This run uses the ASAP7 PDK with modified .lib files. The gates' delay, capacitance and power values were changed, so the results differ from those of the original ASAP7. The other PDK files (.lef, .gds, wire RC) are unchanged.

[config.mk]
export PLATFORM = asap7
export DESIGN_NAME = sap_cpu_core
export DESIGN_NICKNAME = d
export VERILOG_FILES = /design/src/rtl/sap_cpu_pkg.sv /design/src/rtl/sap_ram.sv /design/src/rtl/sap_cpu_core.sv
export SDC_FILE = /design/constraint.sdc
export NUM_CORES = 1
export LEC_CHECK = 0
export ABC_CLOCK_PERIOD_IN_PS = 1520
export BUFFER_PORTS_ARGS = -buffer_cell BUFx2_ASAP7_75t_R
export CAP_MARGIN = 40
export CORE_MARGIN = 1.2
export CORE_UTILIZATION = 55
export CORNER = TC
export CTS_CLUSTER_SIZE = 25
export DETAILED_ROUTE_END_ITERATION = 6
export GPL_TIMING_DRIVEN = 0
export PLACE_DENSITY_LB_ADDON = 0.08
export SYNTH_ARGS = -nofsm -noshare
export SYNTH_HDL_FRONTEND = slang
export SYNTH_SLANG_ARGS = --single-unit
export TC_NLDM_LIB_FILES = /design/modified/asap7sc7p5t_AO_RVT_TT_nldm_211120.lib /design/modified/asap7sc7p5t_INVBUF_RVT_TT_nldm_220122.lib /design/modified/asap7sc7p5t_OA_RVT_TT_nldm_211120.lib /design/modified/asap7sc7p5t_SIMPLE_RVT_TT_nldm_211120.lib /design/modified/asap7sc7p5t_SEQ_RVT_TT_nldm_220123.lib
[constraint.sdc]
# times in ps, capacitances in fF
create_clock -name clk -period 1520 [get_ports clk]
set_clock_uncertainty 10 [all_clocks]
set_input_delay 228 -clock clk [delete_from_list [all_inputs] [get_ports clk]]
set_output_delay 228 -clock clk [all_outputs]
set_load 5 [all_outputs]
[src/rtl/sap_cpu_pkg.sv]
// Shared opcodes, FSM state type and field widths for the parametrised SAP core.
package sap_cpu_pkg;

  localparam int unsigned OPC_W = 4;

  localparam logic [OPC_W-1:0] OP_NOP = 4'h0;
  localparam logic [OPC_W-1:0] OP_LDA = 4'h1;
  localparam logic [OPC_W-1:0] OP_ADD = 4'h2;
  localparam logic [OPC_W-1:0] OP_SUB = 4'h3;
  localparam logic [OPC_W-1:0] OP_STA = 4'h4;
  localparam logic [OPC_W-1:0] OP_LDI = 4'h5;
  localparam logic [OPC_W-1:0] OP_JMP = 4'h6;
  localparam logic [OPC_W-1:0] OP_JC  = 4'h7;
  localparam logic [OPC_W-1:0] OP_JZ  = 4'h8;
  localparam logic [OPC_W-1:0] OP_OUT = 4'hE;
  localparam logic [OPC_W-1:0] OP_HLT = 4'hF;

  typedef enum logic [2:0] {
    StLoad,
    StLdone,
    StT0,
    StT1,
    StT2,
    StT3,
    StHalt
  } sap_state_e;

endpackage

[src/rtl/sap_ram.sv]
// Flop-based RAM: combinational read, one synchronous write port, no reset so
// contents survive a core reset.
module sap_ram #(
  parameter int unsigned DataW = 8,
  parameter int unsigned AddrW = 4
) (
  input  logic             clk_i,
  input  logic             we_i,
  input  logic [AddrW-1:0] waddr_i,
  input  logic [DataW-1:0] wdata_i,
  input  logic [AddrW-1:0] raddr_i,
  output logic [DataW-1:0] rdata_o
);

  localparam int unsigned Depth = 2 ** AddrW;

  logic [DataW-1:0] mem_q [Depth];

  always_ff @(posedge clk_i) begin
    if (we_i) begin
      mem_q[waddr_i] <= wdata_i;
    end
  end

  assign rdata_o = mem_q[raddr_i];

endmodule

[src/rtl/sap_cpu_core.sv]
// Multicycle SAP-style accumulator core with valid/ready program loader.
// Define SAP_COND_JUMP_EN to enable JC/JZ; otherwise opcodes 7 and 8 act as NOP.
module sap_cpu_core
  import sap_cpu_pkg::*;
#(
  parameter int unsigned DATA_W = 8,
  parameter int unsigned ADDR_W = 4
) (
  input  logic              clk,
  input  logic              rst,
  input  logic              prog_en,
  input  logic              prog_valid,
  input  logic [DATA_W-1:0] prog_data,
  output logic              prog_ready,
  output logic              prog_done,
  output logic [DATA_W-1:0] out_data,
  output logic              out_valid,
  output logic              halted,
  output logic [ADDR_W-1:0] dbg_pc
);

`ifdef SAP_COND_JUMP_EN
  localparam bit CondJumpEn = 1'b1;
`else
  localparam bit CondJumpEn = 1'b0;
`endif

  sap_state_e        state_q;
  logic [ADDR_W-1:0] pc_q, mar_q, load_addr_q;
  logic [OPC_W-1:0]  ir_opc_q;
  logic [ADDR_W-1:0] ir_opd_q;
  logic [DATA_W-1:0] a_q, out_q;
  logic              cf_q, zf_q;
  logic              prog_ready_q, prog_done_q, out_valid_q, halted_q;

  logic [DATA_W-1:0] ram_rdata, ram_wdata, operand_ext;
  logic [ADDR_W-1:0] ram_waddr;
  logic              ram_we, load_fire, last_load, enter_run;
  logic [DATA_W:0]   sum, diff;

  // Only the opcode and operand fields of IR are ever consumed.
  assign operand_ext = {{(DATA_W - ADDR_W){1'b0}}, ir_opd_q};
  assign load_fire   = (state_q == StLoad) && prog_en && prog_valid && prog_ready_q;
  assign last_load   = (load_addr_q == {ADDR_W{1'b1}});
  assign enter_run   = !prog_en && ((state_q == StLoad) || (state_q == StLdone));

  assign sum  = {1'b0, a_q} + {1'b0, ram_rdata};
  assign diff = {1'b0, a_q} - {1'b0, ram_rdata};

  // Loader and STA never share a state, so the mux only needs the state.
  assign ram_we    = !rst && (load_fire || ((state_q == StT3) && (ir_opc_q == OP_STA)));
  assign ram_waddr = (state_q == StLoad) ? load_addr_q : mar_q;
  assign ram_wdata = (state_q == StLoad) ? prog_data : a_q;

  sap_ram #(
    .DataW(DATA_W),
    .AddrW(ADDR_W)
  ) u_ram (
    .clk_i  (clk),
    .we_i   (ram_we),
    .waddr_i(ram_waddr),
    .wdata_i(ram_wdata),
    .raddr_i(mar_q),
    .rdata_o(ram_rdata)
  );

  always_ff @(posedge clk) begin
    if (rst) begin
      state_q      <= prog_en ? StLoad : StT0;
      prog_ready_q <= prog_en;
      prog_done_q  <= 1'b0;
      pc_q         <= '0;
      mar_q        <= '0;
      load_addr_q  <= '0;
      ir_opc_q     <= '0;
      ir_opd_q     <= '0;
      a_q          <= '0;
      cf_q         <= 1'b0;
      zf_q         <= 1'b0;
      out_q        <= '0;
      out_valid_q  <= 1'b0;
      halted_q     <= 1'b0;
    end else begin
      out_valid_q <= 1'b0;
      unique case (state_q)
        StLoad: begin
          if (load_fire) begin
            load_addr_q <= load_addr_q + ADDR_W'(1);
            if (last_load) begin
              state_q      <= StLdone;
              prog_ready_q <= 1'b0;
              prog_done_q  <= 1'b1;
            end
          end
        end
        StLdone: begin
        end
        StT0: begin
          mar_q   <= pc_q;
          state_q <= StT1;
        end
        StT1: begin
          ir_opc_q <= ram_rdata[DATA_W-1 -: OPC_W];
          ir_opd_q <= ram_rdata[ADDR_W-1:0];
          pc_q     <= pc_q + ADDR_W'(1);
          state_q  <= StT2;
        end
        StT2: begin
          state_q <= StT3;
          case (ir_opc_q)
            OP_LDA, OP_ADD, OP_SUB, OP_STA: mar_q <= ir_opd_q;
            OP_LDI: a_q <= operand_ext;
            OP_JMP: pc_q <= ir_opd_q;
            OP_JC:  if (CondJumpEn && cf_q) pc_q <= ir_opd_q;
            OP_JZ:  if (CondJumpEn && zf_q) pc_q <= ir_opd_q;
            OP_OUT: begin
              out_q       <= a_q;
              out_valid_q <= 1'b1;
            end
            OP_HLT: begin
              state_q  <= StHalt;
              halted_q <= 1'b1;
            end
            default: begin
            end
          endcase
        end
        StT3: begin
          state_q <= StT0;
          case (ir_opc_q)
            OP_LDA: a_q <= ram_rdata;
            OP_ADD: begin
              a_q  <= sum[DATA_W-1:0];
              cf_q <= sum[DATA_W];
              zf_q <= (sum[DATA_W-1:0] == '0);
            end
            OP_SUB: begin
              a_q  <= diff[DATA_W-1:0];
              cf_q <= !diff[DATA_W];
              zf_q <= (diff[DATA_W-1:0] == '0);
            end
            default: begin
            end
          endcase
        end
        StHalt: begin
          if (prog_en) begin
            state_q      <= StLoad;
            prog_ready_q <= 1'b1;
          end
        end
        default: state_q <= StT0;
      endcase

      // Leaving the loader always starts a fresh run from address 0.
      if (enter_run) begin
        state_q      <= StT0;
        prog_ready_q <= 1'b0;
        prog_done_q  <= 1'b0;
        pc_q         <= '0;
        a_q          <= '0;
        cf_q         <= 1'b0;
        zf_q         <= 1'b0;
        load_addr_q  <= '0;
        halted_q     <= 1'b0;
      end
    end
  end

  assign prog_ready = prog_ready_q;
  assign prog_done  = prog_done_q;
  assign out_data   = out_q;
  assign out_valid  = out_valid_q;
  assign halted     = halted_q;
  assign dbg_pc     = pc_q;

endmodule
[asap7_excerpts/config.mk]
# Excerpt of asap7/config.mk
# A value set with ?= is a default, which the design's own settings replace.
export DONT_USE_CELLS          = *x1p*_ASAP7* *xp*_ASAP7*
export DONT_USE_CELLS          += SDF* ICG*
export IO_PLACER_H             ?= M4
export IO_PLACER_V             ?= M5
export MIN_ROUTING_LAYER       ?= M2
export MIN_CLK_ROUTING_LAYER   ?= M4
export MAX_ROUTING_LAYER       ?= M7
[asap7_excerpts/tech.lef]
# Excerpt of asap7/lef/asap7_tech_1x_201209.lef
LAYER M2
  TYPE ROUTING ;
  DIRECTION HORIZONTAL ;
  WIDTH 0.018 ;
  PITCH 0.045 0.036 ;
END M2
LAYER M3
  TYPE ROUTING ;
  DIRECTION VERTICAL ;
  PITCH 0.036 ;
  WIDTH 0.018 ;
END M3
LAYER M4
  TYPE ROUTING ;
  DIRECTION HORIZONTAL ;
  PITCH 0.048 ;
  WIDTH 0.024 ;
END M4
LAYER M5
  TYPE ROUTING ;
  DIRECTION VERTICAL ;
  PITCH 0.048 ;
  WIDTH 0.024 ;
END M5
LAYER M6
  TYPE ROUTING ;
  DIRECTION HORIZONTAL ;
  PITCH 0.064 ;
  WIDTH 0.032 ;
END M6
LAYER M7
  TYPE ROUTING ;
  DIRECTION VERTICAL ;
  PITCH 0.064 ;
  WIDTH 0.032 ;
  TYPE ROUTING ;
  DIRECTION VERTICAL ;
END M7
# Excerpt of asap7/lef/asap7sc7p5t_28_R_1x_220121a.lef
SITE asap7sc7p5t
  CLASS CORE ;
  SIZE 0.054 BY 0.270 ;
END asap7sc7p5t
[asap7_excerpts/setRC.tcl]
# Excerpt of asap7/setRC.tcl
# Resistance in kohm and capacitance in fF, per um of wire. Final timing uses extracted values instead.
set_layer_rc -layer M2 -resistance 4.62311E-02 -capacitance 1.84542E-01
set_layer_rc -layer M3 -resistance 3.63251E-02 -capacitance 1.53955E-01
set_layer_rc -layer M4 -resistance 2.03083E-02 -capacitance 1.89434E-01
set_layer_rc -layer M5 -resistance 1.93005E-02 -capacitance 1.71593E-01
set_layer_rc -layer M6 -resistance 1.18619E-02 -capacitance 1.76146E-01
set_layer_rc -layer M7 -resistance 1.25311E-02 -capacitance 1.47030E-01
set_wire_rc -signal -resistance 3.23151E-02 -capacitance 1.73323E-01
set_wire_rc -clock -resistance 5.13971E-02 -capacitance 1.44549E-01
[asap7_excerpts/modified/cells.lib]
/* modified .lib (not the original values) */
/* An excerpt, not the whole library; the values are the modified ones that the flow read. Cells:
   for some kinds of gate, the type with the most instances after synthesis of run 1. It also covers
   part of the worst setup path after synthesis of run 1. Some of that path's arcs have their delay
   table, with only the index points near the path's slews and loads. Of an arc's conditions, only
   those that set its delay on the path are kept. The other tables are samples, cut to their first
   index points. Units and nominal conditions, the same in each file, are given once. Everything
   else is left out. */
/* /design/modified/asap7sc7p5t_AO_RVT_TT_nldm_211120.lib (modified) */
library (asap7sc7p5t_AO_RVT_TT_nldm_211120) {
  delay_model : table_lookup;
  capacitive_load_unit (1,ff);
  leakage_power_unit : "1pW";
  time_unit : "1ps";
  voltage_unit : "1V";
  nom_voltage : 0.7;
  lu_table_template (delay_template_7x7_x1) {
    variable_1 : input_net_transition;
    variable_2 : total_output_net_capacitance;
  }
  cell (AO21x1_ASAP7_75t_R) {
    area : 0.08748;
    leakage_power () {
      value : 274.213;
    }
    pin (Y) {
      direction : output;
      function : "(A1 * A2) + (B)";
      timing () {
        related_pin : "A2";
        timing_sense : positive_unate;
        timing_type : combinational;
        cell_fall (delay_template_7x7_x1) {
          index_1 ("20, 40, 80");
          index_2 ("1.44, 2.88");
          values ( \
            "45.3227, 54.2968", \
            "54.0376, 63.324", \
            "66.016, 75.4272" \
          );
        }
      }
    }
    pin (A1) {
      direction : input;
      capacitance : 0.544905;
    }
    pin (A2) {
      direction : input;
      capacitance : 0.55862;
    }
    pin (B) {
      direction : input;
      capacitance : 0.559322;
    }
  }
}
/* /design/modified/asap7sc7p5t_INVBUF_RVT_TT_nldm_220122.lib (modified) */
library (asap7sc7p5t_INVBUF_RVT_TT_nldm_211120) {
  lu_table_template (delay_template_7x7_x1) {
    variable_1 : input_net_transition;
    variable_2 : total_output_net_capacitance;
  }
  cell (BUFx2_ASAP7_75t_R) {
    area : 0.0729;
    leakage_power () {
      value : 160.983;
    }
    pin (Y) {
      direction : output;
      function : "A";
      timing () {
        related_pin : "A";
        timing_sense : positive_unate;
        timing_type : combinational;
        cell_rise (delay_template_7x7_x1) {
          index_1 ("40, 80");
          index_2 ("2.88, 5.76, 11.52");
          values ( \
            "59.2864, 70.9047, 92.9729", \
            "73.5121, 85.2147, 107.401" \
          );
        }
      }
    }
    pin (A) {
      direction : input;
      capacitance : 0.544965;
    }
  }
  cell (INVx1_ASAP7_75t_R) {
    area : 0.04374;
    leakage_power () {
      value : 122.27;
    }
    pin (Y) {
      direction : output;
      function : "!A";
    }
    pin (A) {
      direction : input;
      capacitance : 0.793508;
    }
  }
  cell (INVx2_ASAP7_75t_R) {
    area : 0.05832;
    pin (Y) {
      direction : output;
      function : "!A";
      timing () {
        related_pin : "A";
        timing_sense : negative_unate;
        timing_type : combinational;
        cell_rise (delay_template_7x7_x1) {
          index_1 ("80, 160");
          index_2 ("2.88, 5.76, 11.52");
          values ( \
            "33.7808, 47.2444, 66.7976", \
            "45.8619, 64.8061, 91.8616" \
          );
        }
      }
    }
    pin (A) {
      direction : input;
      capacitance : 1.5268;
    }
  }
}
/* /design/modified/asap7sc7p5t_OA_RVT_TT_nldm_211120.lib (modified) */
library (asap7sc7p5t_OA_RVT_TT_nldm_211120) {
  lu_table_template (delay_template_7x7_x1) {
    variable_1 : input_net_transition;
    variable_2 : total_output_net_capacitance;
  }
  power_lut_template (power_template_7x7_x1) {
    variable_1 : input_transition_time;
    variable_2 : total_output_net_capacitance;
  }
  cell (OA21x2_ASAP7_75t_R) {
    area : 0.10206;
    leakage_power () {
      value : 282.737;
    }
    pin (Y) {
      direction : output;
      function : "(A1 * B) + (A2 * B)";
      timing () {
        related_pin : "A1";
        timing_sense : positive_unate;
        timing_type : combinational;
        cell_rise (delay_template_7x7_x1) {
          index_1 ("5, 10, 20");
          index_2 ("1.44, 2.88, 5.76");
          values ( \
            "31.5524, 37.0691, 46.6441", \
            "33.8274, 39.3404, 48.9036", \
            "38.7792, 44.2084, 53.7885" \
          );
        }
      }
      internal_power () {
        related_pin : "B";
        when : "(!A1 * A2)";
        rise_power (power_template_7x7_x1) {
          index_1 ("5, 10, 20");
          index_2 ("1.44, 2.88, 5.76");
          values ( \
            "0.176781, 0.185324, 0.193991", \
            "0.173012, 0.181298, 0.190186", \
            "0.168753, 0.172589, 0.182243" \
          );
        }
      }
    }
    pin (A1) {
      direction : input;
      capacitance : 0.52695;
    }
    pin (A2) {
      direction : input;
      capacitance : 0.555646;
    }
    pin (B) {
      direction : input;
      capacitance : 0.544021;
    }
  }
}
/* /design/modified/asap7sc7p5t_SIMPLE_RVT_TT_nldm_211120.lib (modified) */
library (asap7sc7p5t_SIMPLE_RVT_TT_nldm_211120) {
  lu_table_template (delay_template_7x7_x1) {
    variable_1 : input_net_transition;
    variable_2 : total_output_net_capacitance;
  }
  power_lut_template (power_template_7x7_x1) {
    variable_1 : input_transition_time;
    variable_2 : total_output_net_capacitance;
  }
  cell (AND2x2_ASAP7_75t_R) {
    area : 0.08748;
    leakage_power () {
      value : 187.233;
    }
    pin (Y) {
      direction : output;
      function : "(A * B)";
    }
    pin (A) {
      direction : input;
      capacitance : 0.44466;
    }
    pin (B) {
      direction : input;
      capacitance : 0.484216;
    }
  }
  cell (AND3x1_ASAP7_75t_R) {
    area : 0.08748;
    pin (Y) {
      direction : output;
      function : "(A * B * C)";
      timing () {
        related_pin : "C";
        timing_sense : positive_unate;
        timing_type : combinational;
        cell_fall (delay_template_7x7_x1) {
          index_1 ("40, 80, 160");
          index_2 ("0.72, 1.44, 2.88");
          values ( \
            "30.9133, 34.242, 40.2697", \
            "39.9145, 43.4148, 49.4723", \
            "51.9516, 55.7795, 62.1026" \
          );
        }
      }
    }
    pin (A) {
      direction : input;
      capacitance : 0.542575;
    }
    pin (B) {
      direction : input;
      capacitance : 0.508774;
    }
    pin (C) {
      direction : input;
      capacitance : 0.508107;
    }
  }
  cell (FAx1_ASAP7_75t_R) {
    area : 0.20412;
    leakage_power () {
      value : 437.109;
    }
    pin (CON) {
      direction : output;
      function : "(!A * !B) + (!A * !CI) + (!B * !CI)";
      timing () {
        related_pin : "CI";
        timing_sense : negative_unate;
        timing_type : combinational;
        when : "(A * !B)";
        cell_fall (delay_template_7x7_x1) {
          index_1 ("40, 80");
          index_2 ("2.88, 5.76");
          values ( \
            "53.4293, 76.8806", \
            "70.075, 96.0145" \
          );
        }
      }
    }
    pin (SN) {
      direction : output;
      function : "(A * B * !CI) + (A * !B * CI) + (!A * B * CI) + (!A * !B * !CI)";
    }
    pin (A) {
      direction : input;
      capacitance : 2.33851;
    }
    pin (B) {
      direction : input;
      capacitance : 2.55579;
    }
    pin (CI) {
      direction : input;
      capacitance : 1.91291;
    }
  }
  cell (NAND2x1_ASAP7_75t_R) {
    area : 0.08748;
    leakage_power () {
      value : 114.957;
    }
    pin (Y) {
      direction : output;
      function : "(!A) + (!B)";
      timing () {
        related_pin : "A";
        timing_sense : negative_unate;
        timing_type : combinational;
        cell_rise (delay_template_7x7_x1) {
          index_1 ("20, 40, 80");
          index_2 ("0.72, 1.44, 2.88");
          values ( \
            "23.1535, 27.5691, 36.1445", \
            "31.3573, 37.2208, 47.2534", \
            "42.9111, 51.2258, 64.6096" \
          );
        }
      }
      internal_power () {
        related_pin : "B";
        rise_power (power_template_7x7_x1) {
          index_1 ("5, 10");
          index_2 ("0.72, 1.44, 2.88");
          values ( \
            "0.116337, 0.120965, 0.124713", \
            "0.11176, 0.115386, 0.11958" \
          );
        }
      }
    }
    pin (A) {
      direction : input;
      capacitance : 0.861459;
    }
    pin (B) {
      direction : input;
      capacitance : 0.861588;
    }
  }
  cell (NOR2x1_ASAP7_75t_R) {
    area : 0.08748;
    leakage_power () {
      value : 130.48;
    }
    pin (Y) {
      direction : output;
      function : "(!A * !B)";
      timing () {
        related_pin : "A";
        timing_sense : negative_unate;
        timing_type : combinational;
        cell_rise (delay_template_7x7_x1) {
          index_1 ("5, 10, 20");
          index_2 ("0.72, 1.44");
          values ( \
            "14.0542, 18.3027", \
            "16.3311, 20.6131", \
            "19.9461, 24.711" \
          );
        }
      }
    }
    pin (A) {
      direction : input;
      capacitance : 0.941278;
    }
    pin (B) {
      direction : input;
      capacitance : 0.956149;
    }
  }
  cell (OR3x1_ASAP7_75t_R) {
    area : 0.08748;
    leakage_power () {
      value : 182.755;
    }
    pin (Y) {
      direction : output;
      function : "(A) + (B) + (C)";
    }
    pin (A) {
      direction : input;
      capacitance : 0.745301;
    }
    pin (B) {
      direction : input;
      capacitance : 0.696858;
    }
    pin (C) {
      direction : input;
      capacitance : 0.697218;
    }
  }
  cell (OR4x1_ASAP7_75t_R) {
    area : 0.10206;
    pin (Y) {
      direction : output;
      function : "(A) + (B) + (C) + (D)";
      timing () {
        related_pin : "B";
        timing_sense : positive_unate;
        timing_type : combinational;
        cell_fall (delay_template_7x7_x1) {
          index_1 ("10, 20, 40");
          index_2 ("0.72, 1.44");
          values ( \
            "68.2355, 76.1076", \
            "72.4451, 80.2961", \
            "81.4014, 89.226" \
          );
        }
      }
    }
    pin (A) {
      direction : input;
      capacitance : 0.751181;
    }
    pin (B) {
      direction : input;
      capacitance : 0.695337;
    }
    pin (C) {
      direction : input;
      capacitance : 0.690199;
    }
    pin (D) {
      direction : input;
      capacitance : 0.714712;
    }
  }
  cell (XNOR2x2_ASAP7_75t_R) {
    area : 0.16038;
    leakage_power () {
      value : 501.458;
    }
    pin (Y) {
      direction : output;
      function : "(A * B) + (!A * !B)";
      timing () {
        related_pin : "A";
        timing_sense : positive_unate;
        timing_type : combinational;
        when : "B";
        cell_rise (delay_template_7x7_x1) {
          index_1 ("5, 10, 20");
          index_2 ("1.44, 2.88");
          values ( \
            "25.2488, 29.5099", \
            "26.5801, 30.8406", \
            "29.1722, 33.4186" \
          );
        }
      }
    }
    pin (A) {
      direction : input;
      capacitance : 1.00183;
    }
    pin (B) {
      direction : input;
      capacitance : 0.968558;
    }
  }
}
/* /design/modified/asap7sc7p5t_SEQ_RVT_TT_nldm_220123.lib (modified) */
library (asap7sc7p5t_SEQ_RVT_TT_nldm_220123) {
  lu_table_template (delay_template_7x7) {
    variable_1 : input_net_transition;
    variable_2 : total_output_net_capacitance;
  }
  power_lut_template (passive_power_template_7x1) {
    variable_1 : input_transition_time;
  }
  cell (DFFHQNx1_ASAP7_75t_R) {
    area : 0.2916;
    leakage_power () {
      value : 459.474;
    }
    pin (QN) {
      direction : output;
      function : "IQN";
      timing () {
        related_pin : "CLK";
        timing_sense : non_unate;
        timing_type : rising_edge;
        cell_fall (delay_template_7x7) {
          index_1 ("5, 10, 20");
          index_2 ("2.88, 5.76, 11.52");
          values ( \
            "110.816, 134.178, 172.965", \
            "114.084, 137.446, 176.224", \
            "120.234, 143.602, 182.393" \
          );
        }
      }
    }
    pin (CLK) {
      direction : input;
      capacitance : 0.640894;
      internal_power () {
        when : "(!D * !QN)";
        fall_power (passive_power_template_7x1) {
          index_1 ("5, 10");
          values ( \
            "0.361517, 0.359355" \
          );
        }
      }
    }
    pin (D) {
      direction : input;
      capacitance : 0.75441;
    }
    ff (IQN,IQNN) {
      clocked_on : "CLK";
      next_state : "!D";
    }
  }
}
The following results are with the modified .lib, not the original.
* After elaboration in Yosys (flattened, before gate mapping)
Memory sizes are Yosys's and may differ from the RTL's. A register that Yosys moved wholly into a read port is not among the register bits.
Index checks and enable logic that the tools add are counted.
Widths: inputs -> output; s select.
** Storage, ports and cells
- Bits in registers :: 43
- Memory bits (writable) :: 128
- Bits of input ports :: 12
- Word-level logic and storage cells :: 96
- Memories :: 1
** Operators by class
- Add/sub/neg operators :: 4
- Eq/ne operators :: 23
- Mux-type cells :: 28
- Bitwise gates (word level) :: 1
- Reductions and logical operators :: 27
** Memory list
- u_ram.mem_q :: words 16, bits a word 8, rd ports 1, clocked after Yosys merged registers in 1, write ports 1, line sap_ram.sv:17 : logic [DataW-1:0] mem_q [Depth];
** Operator list (number)
- $pmux 8 s3 :: 1
- $mux 4 :: 5
- $pmux 3 s6 :: 1
- $mux 8 :: 2
- $pmux 4 s2 :: 2
- $pmux 8 s2 :: 1
- $mux 3 :: 5
- $eq 4x3->1 const B :: 3
- $eq 4x4->1 const B :: 3
- $ne 4x4->1 const B :: 3
- $reduce_and 2->1 :: 5
- $eq 3x3->1 const B :: 3
- $add 4x1->4 const B :: 2
- $add 8x8->8 :: 1
- $eq 4x2->1 const B :: 2
- $mux 1 :: 8
- $reduce_and 4->1 :: 2
- $sub 8x8->8 :: 1
- $eq 3x2->1 const B :: 2
- $logic_and 1x1->1 :: 6
- $ne 2x1->1 const B :: 3
- $reduce_and 3->1 :: 2
- $reduce_bool 2->1 :: 3
- $eq 4x1->1 const B :: 1
- 12 further kinds :: 16

* Depth between registers and ports, before layout
Gate-level depths: netlist of run 1.
- Depth in word-level cells :: 8
- Mapped depth :: 20
- Gate-level depth less buffers :: 19

* Cells and area by module
Synthesis of run 1 repeated with hierarchy kept, for this count alone.
** Second synthesis, totals
- Cell total of the unflattened synthesis :: 1106
- Area, all modules :: 137.766 um2
** By module, submodules not included
- sap_ram :: instances 1, cells each 687, area each 89.346 um2, sequential area each 37.325 um2
- sap_cpu_core :: instances 1, cells each 419, area each 48.420 um2, sequential area each 12.539 um2

* Worst setup path after synthesis of run 1
No wires, ideal clock.
- Path kind :: flip-flop to flip-flop
- From :: register with a tool-made name
- To :: register a_q[7]
- Library setup time :: 40.1 ps
- Arrival :: 1046.1 ps
- Slack :: 423.7 ps
- Cell stages (with the launch flop) :: 19
- Path buffers :: 2
- Cell sequence :: DFFHQNx1 INVx2 BUFx2 AO21x1 AOI22x1 AND3x1 OR4x1 BUFx3 AO21x1 NAND2x1 FAx1 OR3x1 AND2x2 AO33x2 MAJx2 AOI211x1 OR3x1 AND4x1 AO211x2
** RTL lines
- end signal, assigned :: line sap_cpu_core.sv:112 : OP_LDI: a_q <= operand_ext;
- end signal, assigned :: line sap_cpu_core.sv:131 : OP_LDA: a_q <= ram_rdata;
- end signal, assigned :: line sap_cpu_core.sv:133 : a_q <= sum[DATA_W-1:0];
- end, declared :: line sap_cpu_core.sv:32 : logic [DATA_W-1:0] a_q, out_q;

* The excerpt's cells in the synthesized netlist of run 1
** Instances and area
- NAND2x1 :: number 195, area 17.059 um2
- DFFHQNx1 :: number 175, area 51.030 um2
- OA21x2 :: number 146, area 14.901 um2
- INVx1 :: number 90, area 3.937 um2
- BUFx2 :: number 88, area 6.415 um2
- AO21x1 :: number 77, area 6.736 um2
- AND2x2 :: number 57, area 4.986 um2
- OR3x1 :: number 30, area 2.624 um2
- AND3x1 :: number 25, area 2.187 um2
- NOR2x1 :: number 17, area 1.487 um2
- XNOR2x2 :: number 10, area 1.604 um2
- OR4x1 :: number 6, area 0.612 um2
- FAx1 :: number 2, area 0.408 um2
- INVx2 :: number 1, area 0.058 um2
- types not in the excerpt (26) :: number 164, area 20.325 um2
- all cells :: number 1083, area 134.369 um2

* Worst setup path after synthesis of run 1, arc by arc
No wires, ideal clock.
** Start of the path
- Path kind :: flip-flop to flip-flop
- Clock arrival at the launching flip-flop :: 0.0 ps
** Arc by arc
- DFFHQNx1 :: arc CLK -> QN, edges rise -> fall, input transition 0.0 ps, fanout 6, load 5.14 fF, cell delay 125.9 ps
- INVx2 :: arc A -> Y, edges fall -> rise, input transition 92.5 ps, fanout 6, load 3.67 fF, cell delay 39.6 ps
- BUFx2 :: arc A -> Y, edges rise -> rise, input transition 46.4 ps, fanout 10, load 5.59 fF, cell delay 72.5 ps
- AO21x1 :: arc A2 -> Y, edges rise -> rise, input transition 55.1 ps, fanout 1, load 0.96 fF, cell delay 48.9 ps
- AOI22x1 :: arc B1 -> Y, edges rise -> fall, input transition 24.3 ps, fanout 1, load 0.50 fF, cell delay 21.5 ps
- AND3x1 :: arc C -> Y, edges fall -> fall, input transition 43.9 ps, fanout 3, load 2.05 fF, cell delay 37.7 ps
- OR4x1 :: arc B -> Y, edges fall -> fall, input transition 21.5 ps, fanout 1, load 0.64 fF, cell delay 72.3 ps
- BUFx3 :: arc A -> Y, edges fall -> fall, input transition 26.1 ps, fanout 10, load 7.63 fF, cell delay 61.2 ps
- AO21x1 :: arc A2 -> Y, edges fall -> fall, input transition 41.7 ps, fanout 3, load 2.37 fF, cell delay 60.6 ps
- NAND2x1 :: arc A -> Y, edges fall -> rise, input transition 36.4 ps, fanout 1, load 1.91 fF, cell delay 38.7 ps
- FAx1 :: arc CI -> CON, edges rise -> fall, input transition 42.8 ps, fanout 5, load 3.76 fF, cell delay 61.8 ps
- OR3x1 :: arc A -> Y, edges fall -> fall, input transition 88.7 ps, fanout 1, load 0.48 fF, cell delay 83.6 ps
- AND2x2 :: arc B -> Y, edges fall -> fall, input transition 24.0 ps, fanout 1, load 0.47 fF, cell delay 28.1 ps
- AO33x2 :: arc B3 -> Y, edges fall -> fall, input transition 9.5 ps, fanout 1, load 1.23 fF, cell delay 71.5 ps
- MAJx2 :: arc C -> Y, edges fall -> fall, input transition 26.6 ps, fanout 2, load 1.95 fF, cell delay 48.4 ps
- AOI211x1 :: arc C -> Y, edges fall -> rise, input transition 20.5 ps, fanout 2, load 1.80 fF, cell delay 39.5 ps
- OR3x1 :: arc A -> Y, edges rise -> rise, input transition 57.9 ps, fanout 2, load 1.37 fF, cell delay 51.5 ps
- AND4x1 :: arc C -> Y, edges rise -> rise, input transition 31.1 ps, fanout 1, load 0.84 fF, cell delay 41.1 ps
- AO211x2 :: arc C -> Y, edges rise -> rise, input transition 19.3 ps, fanout 1, load 0.75 fF, cell delay 41.9 ps
** At the end point
- Arrival :: 1046.1 ps
- Data required time :: 1469.9 ps
- Slack :: 423.7 ps

The following results are with the modified .lib, not the original.
==> results of run 1 <==
[worst paths after layout]
path	to	slack (ps)	cells past startpoint
hold / removal	state_q[1]$_DFFE_PP_	101	3
hold reg to reg	prog_done$_SDFFE_PP0P_	101	1
setup reg to reg	a_q[7]$_SDFFE_PP0P_	295	18
setup / recovery	a_q[7]$_SDFFE_PP0P_	295	18
[per-layer routing]
metal  vias up  part of all wire
M1        3711                 -
M3         375              0.52
M6           0                 0
M2        5317              0.40
M7           -                 0
M4          32             0.064
M5           0             0.011
[logic make-up after synthesis]
| family | after synthesis | share of synthesized area |
|---|---|---|
| xor gates and xnor gates | 14 | 0.0167 |
| adders and majority gates | 3 | 0.00401 |
| buffers and inverters | 187 | 0.0838 |
| and+or+nand+nor | 359 | 0.237 |
| AOI/OAI and AO/OA | 345 | 0.279 |
| DFF | 175 | 0.380 |
[layout by cell type (no fill, tap or decap), types with 3 or more instances in the layout]
cell and n:
AOI211x1 3, BUFx24 5, AND2x2 57, OR4x1 6, NAND2x1 195, OR2x2 21, OA33x2 4, AOI221x1 3
BUFx3 5, AO221x1 4, BUFx2 115, OAI21x1 10, OA22x2 3, OA211x2 69, NOR2x1 17, DFFHQNx1 175
INVx1 90, AO21x1 77, XNOR2x2 10, INVx5 3, INVx6 3, AOI21x1 8, BUFx10 17, AND4x1 4
OR3x1 30, AND3x1 25, AOI22x1 8, OA21x2 146, XOR2x2 4
[area by class of cell]
| cell class | instances | area (um^2) | share of cell area |
|---|---|---|---|
| Buffer | 96 | 7.26 | 0.0495 |
| Sequential cell | 175 | 51.0 | 0.348 |
| Clock inverter | 9 | 1.40 | 0.00953 |
| Timing Repair Buffer | 27 | 1.97 | 0.0134 |
| Multi-Input combinational cell | 721 | 72.1 | 0.491 |
| Tap cell | 114 | 3.32 | 0.0226 |
| Inverter | 91 | 3.99 | 0.0272 |
| Clock buffer | 23 | 5.76 | 0.0392 |
[sequential cells by signal, summed over array words and instances, names as in the netlist, named ones only]
register	cells
out_data	8
mar_q	4
ir_opc_q	4
a_q	8
dbg_pc	4
halted	1
prog_ready	1
u_ram.mem_q	128
out_valid	1
ir_opd_q	4
prog_done	1
load_addr_q	4
state_q	3
[through the flow]
stage / power, mW / hold slack, ps
detailed placement: 0.326 / 104
global placement: 0.325 / 103
finish: 0.483 / 101
global route: 0.500 / 96.9
floorplan: 0.302 / 99.8
CTS: 0.484 / 99.0
[worst register-to-register path, delay by kind of cell, from the launching register on]
family / cells / stage delay, ps
buffers and inverters: 3 / 219
adders and majority gates: 2 / 118
and+or+nand+nor: 8 / 431
DFF: 1 / 159
AOI/OAI and AO/OA: 5 / 262
[power by group]
part	internal [mW]	leakage, nW	switching (mW)
registers	0.111	77.8	0.0173
logic	0.0939	148	0.102
clock network	0.0897	13.5	0.0698
total	0.294	239	0.189
==> run_results.csv, run 1 <==
group,metric,value,unit
routing,via_per_inst,7.51,
synth,syn-cell-area,134,um^2
timing,grt_setup_unrepaired,"false",
die,start_util,0.561,
grt,grt_max_degree,17,
clock_network,cts_buffers,17,
synth,async_flop_share,0,
die,core,239,um^2
synth,synth_cells,1083,
routing,postRouteAntennaNets,0,
synth,yosysUniqueCellTypes,40,
timing,tightest_slew,144,ps
routing,drc,0,
synth,synth_most_common_cell,"NAND2x1",
worst_setup_path,worst_path_dominant_cell_family,"simple AND/OR/NAND/NOR gates",
run,maxCapViolations,0,
synth,syn_avg_cell_area,0.124,um^2
clock_network,cts_tree,"done",
worst_setup_path,cp_slowest_stage_delay,159,ps
worst_setup_path,crit_slowest_cell,"DFFHQNx1",
synth,synth_top_area_cell,"DFFHQNx1",
pwr,power_density,3290,mW/mm^2
clock_network,htree_levels,4,
die,fp-row-count,57,
pwr,vdd_drop_max,1.21,mV
synth,synth_nets,1097,
die,fp.dieW,18.0,um
final_layout,postLayoutCellArea,147,um^2
routing,drt_wl_total,2820,um
routing,drtIter0Drc,154,
clock_network,cts_resized,0,
final_layout,synthToLayoutAreaGrowth,9.27,%
grt,grt_use_total,0.104,
synth,synth_common_cells,"NAND2x1, DFFHQNx1, OA21x2",
synth,seq_area_frac_synth,0.380,
routing,wire_per_inst,2.24,um
clock_network,cts.sink_count,175,
worst_setup_path,cp_num_buf_inv,3,
grt,grt_use_m3,0.226,
timing,relSlewSlack,0.550,
timing,fin_crit,1225,ps
place,placed_area,140,um^2
die,dieArea,325,um^2
place,io_buffer_count,27,
place,post-place-ws,317,ps
clock_network,clk_pin_slew_worst_paths,41,ps
final_layout,final_cell_count_no_fill,1256,
routing,wl_m2,1140,um
worst_setup_path,critical_path_class,"flop to flop",
routing,route.m4.wl,181,um
synth,yosys_warnings,1,
grt,grt-ovfl-total,0,
timing,setup-tns-final,0,ps
clock_network,cts_root_buf,"BUFx4",
min_path,worstHoldPathType,"input port to flop",
timing,fmax,817,MHz
min_path,holdCritStartpoint,"prog_en",
timing,setup_ws,295,ps
place,dp_hpwl,2080,um
synth,synth.area.top_cells,"DFFHQNx1, NAND2x1, OA21x2",
worst_setup_path,critPathMaxFanout,10,
final_layout,final_util,0.613,
worst_setup_path,critPathLaunchType,"flop",
place,place_inst,1224,
synth,synth-seq-cells,175,
final_layout,n_antenna_cell,0,
worst_setup_path,crit_chain,"INVx1 -> BUFx2 -> AND2x2 -> AOI22x1 -> AND3x1 -> OR4x1 -> BUFx3 -> AO21x1 -> NAND2x1 -> FAx1 -> OR3x1 -> AND2x2 -> AO33x2 -> MAJx2 -> AOI211x1 -> OR3x1 -> AND4x1 -> AO211x2",
timing,hold_violations,0,
final_layout,drive_above_1_share,0.418,
timing,maxSlewViolCount,0,
final_layout,fillers,1312,
routing,dr_wl_m3,1460,um
die,ios,28,
worst_setup_path,critical_path_required,1665,ps
clock_network,clock_latency,186,ps
routing,drt-pass1-iter-count,4,
status,status,"finished, final reports clean",
grt,grt-busiest-layer,"M2",
place,place_congestion,0.575,
clock_network,cts.path.max_buffers,2,
grt,grt_pass1_vias,8270,
timing,setup_viol,0,
clock_network,ctsHoldBuffers,0,
worst_setup_path,cp.arrival,1370,ps
synth,synth.top_cell.area_share,0.380,
timing,finalCritPeriodShare,0.806,
worst_setup_path,end_kind,"flop",
routing,vias,9435,
grt,grtUsagem4,0.0163,
grt,grt_first_pass_wirelength,4320,um
grt,use_m2,0.244,
clock_network,post-cts-setup-buffer-count,0,
pwr,p_leak,239,nW
die,die_h,18.0,um
final_layout,nets,1143,
synth,synth_flop_cell,"DFFHQNx1",
Power figures use the tool's default switching activity.
==> run 2: changes to the inputs <==
--- a/config.mk
+++ b/config.mk
@@ -5,7 +5,8 @@
 export SDC_FILE = /design/constraint.sdc
 export NUM_CORES = 1
 export LEC_CHECK = 0
-export ABC_CLOCK_PERIOD_IN_PS = 1520
+export ABC_AREA = 1
+export ABC_CLOCK_PERIOD_IN_PS = 1210
 export BUFFER_PORTS_ARGS = -buffer_cell BUFx2_ASAP7_75t_R
 export CAP_MARGIN = 40
 export CORE_MARGIN = 1.2
==> constraint.sdc (replaced) <==
# times in ps, capacitances in fF
create_clock -name clk -period 1210 [get_ports clk]
set_clock_uncertainty 10 [all_clocks]
set_input_delay 181.5 -clock clk [delete_from_list [all_inputs] [get_ports clk]]
set_output_delay 181.5 -clock clk [all_outputs]
set_load 5 [all_outputs]
The following results are with the modified .lib, not the original.
==> run_results.csv, run 2 <==
group,metric,value,unit
status,status,"finished, final reports clean",
clock_network,cts_resized,0,
synth,yosys.area_share.adder,0.00500,
grt,grt_pass1_vias,7985,
final_layout,nets,1136,
pwr,finalPower,0.736,mW
routing,postRouteAntennaNets,0,
min_path,worstHoldPathType,"input port to flop",
synth,synth.area.top_cells,"DFFHQNx1, AO21x1, NOR2x1",
timing,maxSlewViolCount,0,
place,place_congestion,0.563,
die,fp-row-count,57,
clock_network,cts_tree,"done",
final_layout,final_common_cell,"AO21x1",
timing,grt_setup_unrepaired,"false",
routing,vias,9087,
worst_setup_path,critical_path_class,"flop to flop",
die,dieArea,325,um^2
clock_network,htree_levels,4,
place,post-place-ws,312,ps
synth,yosys.area_share.simple,0.244,
timing,setup_viol,0,
synth,synth_cells,1076,
pwr,vdd_drop_max,2.48,mV
synth,synth_nets,1090,
worst_setup_path,cp.arrival,1060,ps
synth,synth_flop_cell,"DFFHQNx1",
final_layout,postLayoutCellArea,146,um^2
routing,via_per_inst,7.29,
synth,synth.top_cell.area_share,0.380,
clock_network,cts_buffers,17,
synth,synth_xor_area_frac,0.0205,
clock_network,clock_latency,189,ps
timing,fmax,1090,MHz
place,io_buffer_count,27,
die,ios,28,
die,fp.dieW,18.0,um
worst_setup_path,critPathMaxFanout,10,
place,dp_hpwl,2010,um
clock_network,cts.sink_count,175,
synth,synth_top_area_cell,"DFFHQNx1",
timing,setup_ws,289,ps
timing,setup-tns-final,0,ps
final_layout,largest_register,"u_ram.mem_q",
synth,synth-seq-cells,175,
synth,synth_common_cells,"AO21x1, NOR2x1, DFFHQNx1",
place,place_inst,1217,
die,core,239,um^2
routing,drc,0,
routing,drt-pass1-iter-count,4,
clock_network,cts_root_buf,"BUFx4",
final_layout,drive_above_1_share,0.226,
pwr,p_leak,242,nW
clock_network,post-cts-setup-buffer-count,0,
timing,fin_hold_ws,41.8,ps
worst_setup_path,critical_path_required,1350,ps
routing,wire_per_inst,2.16,um
synth,syn_avg_cell_area,0.125,um^2
timing,tightest_slew,141,ps
final_layout,largest_reg_flops,128,
die,die_h,18.0,um
timing,fin_crit,921,ps
synth,async_flop_share,0,
synth,synth_comb_area_leader,"compound AO/OA/AOI/OAI gates",
worst_setup_path,end_kind,"flop",
clock_network,ctsHoldBuffers,0,
timing,hold_violations,0,
grt,grt_max_degree,17,
synth,seq_area_frac_synth,0.380,
timing,relSlewSlack,0.558,
final_layout,final_cell_count_no_fill,1247,
synth,yosys_warnings,1,
pwr,power_density,5030,mW/mm^2
synth,synth_compound_area_frac,0.270,
clock_network,cts.path.max_buffers,2,
routing,drt_wl_total,2690,um
final_layout,n_antenna_cell,0,
grt,grt-ovfl-total,0,
clock_network,clk_pin_slew_worst_paths,41,ps
routing,drtIter0Drc,141,
final_layout,final_cell_mix,"AO21x1, NOR2x1, DFFHQNx1",
synth,yosysUniqueCellTypes,36,
final_layout,synthToLayoutAreaGrowth,9.00,%
synth,syn-cell-area,134,um^2
run,maxCapViolations,0,
die,start_util,0.560,
grt,grt_use_total,0.102,
worst_setup_path,critPathLaunchType,"flop",
final_layout,final_util,0.611,
synth,synth_most_common_cell,"AO21x1",
timing,finalCritPeriodShare,0.761,
grt,grt_first_pass_wirelength,4220,um
place,placed_area,139,um^2
run 2: cell count changes after synthesis, sizes merged, moves of 8 or more:
cell,delta
NOR2,+177
AO21,+127
NAND2,-122
OA21,-115
OAI21,+56
OA211,-55
OR3,-23
BUF,-22
OR2,-19
AOI21,+14
AND2,-12
XOR2,+11
AOI22,-8
XNOR2,-8
run 2: per-layer routing:
layer / vias to the layer above / routed length, um / global-route usage
M1: 3613 / - / -
M3: 431 / 1220 / 0.188
M5: 0 / 31 / 0.0161
M4: 34 / 211 / 0.0204
M7: - / 0 / 0
M6: 0 / 0 / 0
M2: 5009 / 1230 / 0.275
run 2: worst max-delay path, cell delays in order, from the launching register on:
cell      delay (ps)
DFFHQNx1         157
INVx3             58
BUFx6f            71
AOI211x1          49
NOR2x1            28
NOR2x1            41
NOR2x2            44
AO21x1            44
XOR2x2            37
FAx1              35
INVx1             43
FAx1              63
INVx1             23
NAND2x1           29
OAI21x1           26
AOI21x1           39
AND2x2            35
OAI21x1           15
AOI21x1           28
run 2: final cells by class:
type                            instances  area [um^2]
Tap cell                              114         3.32
Clock buffer                           20         4.68
Timing Repair Buffer                   27         1.97
Buffer                                 74         6.79
Multi-Input combinational cell        738         72.3
Inverter                               89         4.01
Clock inverter                         10         2.10
Fill cell                            1335         93.1
Sequential cell                       175         51.0
run 2: cells by family (layout without fill, tap and decap cells):
kind of cell | Yosys count | count (layout)
AO/OA/AOI/OAI | 356 | 356
XOR/XNOR | 17 | 17
adder cells (fa/ha/maj) | 4 | 4
buffers and inverters | 163 | 220
flip-flops | 175 | 175
AND/OR/NAND/NOR | 361 | 361
run 2: where the power goes:
part / switching [mW] / internal, mW / leakage [nW] / total [mW]
clock: 0.0875 / 0.0922 / 11.6 / 0.180
combinational: 0.245 / 0.154 / 155 / 0.399
sequential: 0.0201 / 0.137 / 75.3 / 0.157
run 2: worst paths after layout:
path | cells past startpoint | from | slack [ps] | end
min | 3 | prog_en | 42 | state_q[1]$_DFFE_PP_
max | 18 | flop | 289 | a_q[7]$_SDFFE_PP0P_
min reg2reg | 2 | load_addr_q[2]$_SDFFE_PP0P_ | 103 | load_addr_q[2]$_SDFFE_PP0P_
max reg2reg | 18 | flop | 289 | a_q[7]$_SDFFE_PP0P_
==> run 3: changes to the inputs <==
--- a/config.mk
+++ b/config.mk
@@ -5,8 +5,8 @@
 export SDC_FILE = /design/constraint.sdc
 export NUM_CORES = 1
 export LEC_CHECK = 0
-export ABC_AREA = 1
-export ABC_CLOCK_PERIOD_IN_PS = 1210
+export ABC_AREA = 0
+export ABC_CLOCK_PERIOD_IN_PS = 865
 export BUFFER_PORTS_ARGS = -buffer_cell BUFx2_ASAP7_75t_R
 export CAP_MARGIN = 40
 export CORE_MARGIN = 1.2
==> constraint.sdc (replaced) <==
# times in ps, capacitances in fF
create_clock -name clk -period 865 [get_ports clk]
set_clock_uncertainty 10 [all_clocks]
set_input_delay 129.75 -clock clk [delete_from_list [all_inputs] [get_ports clk]]
set_output_delay 129.75 -clock clk [all_outputs]
set_load 5 [all_outputs]
The following results are with the modified .lib, not the original.
==> run_results.csv, run 3 (synthesis results as in run 1) <==
group,metric,value,unit
final_layout,n_antenna_cell,0,
grt,grt_use_total,0.105,
worst_setup_path,regToRegEndpoint,"a_q[7]$_SDFFE_PP0P_",
routing,vias,9241,
clock_network,cts.sink_count,175,
timing,setup_ws,-245,ps
timing,hold_violations,0,
clock_network,cts.path.max_buffers,2,
pwr,pwr-share-comb,0.444,
pwr,finalPower,0.826,mW
routing,drt-pass1-iter-count,4,
grt,grt_first_pass_wirelength,4340,um
timing,finalCritPeriodShare,1.28,
die,die_h,18.0,um
place,place_congestion,0.579,
timing,fin_crit,1110,ps
timing,tightest_slew,211,ps
min_path,min_to,"load_addr_q[0]$_SDFFE_PP0P_",
routing,drc,0,
pwr,p_sw_frac,0.410,
timing,fmax,901,MHz
final_layout,final_common_cell,"NAND2x1",
routing,drt_wl_total,2770,um
worst_setup_path,reg2reg_slack,-245,ps
final_layout,final_cell_mix,"NAND2x1, DFFHQNx1, OA21x2",
grt,grt-ovfl-total,0,
pwr,p_int,0.487,mW
routing,via_per_inst,7.30,
die,ios,28,
final_layout,largest_register,"u_ram.mem_q",
timing,grt_setup_unrepaired,"true",
worst_setup_path,critPathLaunchType,"flop",
pwr,vdd_drop_max,1.99,mV
die,fp.dieW,18.0,um
pwr,p_leak,242,nW
place,post-place-ws,-335,ps
die,fp-row-count,57,
worst_setup_path,cp.arrival,1257,ps
final_layout,postLayoutCellArea,147,um^2
run,maxCapViolations,0,
final_layout,synthToLayoutAreaGrowth,9.70,%
worst_setup_path,rr_worst_depth,20,
grt,grt_max_degree,17,
status,status,"finished, violations left",
pwr,seqPwrFrac,0.271,
worst_setup_path,critPathMaxFanout,5,
pwr,power_density,5600,mW/mm^2
final_layout,drive_above_1_share,0.429,
die,dieArea,325,um^2
min_path,holdCritStartpoint,"prog_valid",
worst_setup_path,critical_path_class,"flop to flop",
final_layout,nets,1153,
routing,postRouteAntennaNets,0,
status,violations,"negative setup slack",
min_path,worstHoldPathType,"input port to flop",
grt,grt_pass1_vias,8304,
final_layout,largest_reg_flops,128,
clock_network,clk_pin_slew_worst_paths,41,ps
clock_network,cts_tree,"done",
die,start_util,0.561,
worst_setup_path,critical_path_required,1012,ps
place,placed_area,140,um^2
place,dp_hpwl,2080,um
min_path,min_path_cells,5,
clock_network,cts_root_buf,"BUFx4",
pwr,switchingPower,0.338,mW
timing,maxSlewViolCount,0,
die,core,239,um^2
clock_network,cts_buffers,17,
timing,setup_viol,6,
timing,relSlewSlack,0.340,
routing,wire_per_inst,2.19,um
place,io_buffer_count,27,
pwr,power.share.clock,0.285,
clock_network,clock_latency,191,ps
clock_network,htree_levels,4,
routing,drtIter0Drc,142,
worst_setup_path,end_kind,"flop",
-- run 3: changes by cell type in the layout (fill, tap and decap cells not counted), moves of 9 or more --
cell,before,now
OAI21x1,66,10
AND2x2,45,54
OR3x1,7,27
NOR2x1,189,17
AO21x1,204,77
OR2x2,2,21
AOI21x1,22,8
OA211x2,14,69
OA21x2,31,146
BUFx3,5,29
XOR2x2,13,4
NAND2x1,67,195
-- run 3: final cells by class --
class	instances	area (um^2)
fillers	1344	91.9
multi-input cells	721	72.3
flip-flops and latches	175	51.1
plain buffers	81	6.63
repair buffers	52	4.30
inverters	91	4.02
clock buffers	19	4.01
well taps	114	3.32
clock inverters	13	1.74
-- run 3: how the worst max path moves through the flow --
stage / endpoint / slack, ps / cells after the start / from
detailed placement: a_q[7]$_SDFFE_PP0P_ / -335 / 18 / flop
global placement: a_q[7]$_SDFFE_PP0P_ / -333 / 18 / flop
CTS: a_q[7]$_SDFFE_PP0P_ / -271 / 18 / flop
finish: a_q[7]$_SDFFE_PP0P_ / -245 / 20 / flop
floorplan: a_q[7]$_SDFFE_PP0P_ / -211 / 19 / flop
global route: a_q[7]$_SDFFE_PP0P_ / -276 / 20 / flop
-- run 3: per-stage QoR --
step	hold WS [ps]	util	instances	setup TNS [ps]
after floorplan	99.8	-	1083	-487
after global placement	103	0.585	1224	-1163
after detailed placement	105	0.585	1224	-1193
after CTS	20.9	0.613	1261	-833
after global routing	18.5	0.616	1266	-1014
final	24.4	0.616	1266	-875
-- run 3: worst max-delay path: stages, from the launching register on --
cell	delay, ps
DFFHQNx2	131
BUFx6f	62
BUFx6f	48
AND2x4	25
AO21x1	43
AOI22x1	36
AND3x1	46
OR2x2	60
AND2x2	29
XNOR2x2	30
FAx1	38
INVx1	40
FAx1	61
OR3x1	83
AND2x2	28
AO33x2	73
MAJx2	49
AOI211x1	42
OR3x1	58
AND4x1	42
AO211x2	43
-- run 3: timing repair --
action,CTS,global route
gates cloned,2,2
hold buffers,1,0
pin swaps,12,15
setup endpoints to repair,27,26
hold endpoints to repair,1,0
setup buffers,11,9
gates resized for setup,21,11
-- run 3: per-layer routing --
layer / track usage / routed length [um]
M5: 0.0196 / 36
M7: 0 / 0
M3: 0.221 / 1400
M2: 0.247 / 1160
M4: 0.0185 / 176
M6: 0 / 0
-- run 3: power by group through the flow --
stage / sequential [mW] / clock [mW] / combinational, mW
6_report: 0.224 / 0.235 / 0.366
5_1_grt: 0.227 / 0.244 / 0.383
4_1_cts: 0.224 / 0.237 / 0.355
3_5_place_dp: 0.232 / 0 / 0.343
3_3_place_gp: 0.232 / 0 / 0.342
2_1_floorplan: 0.228 / 0 / 0.304
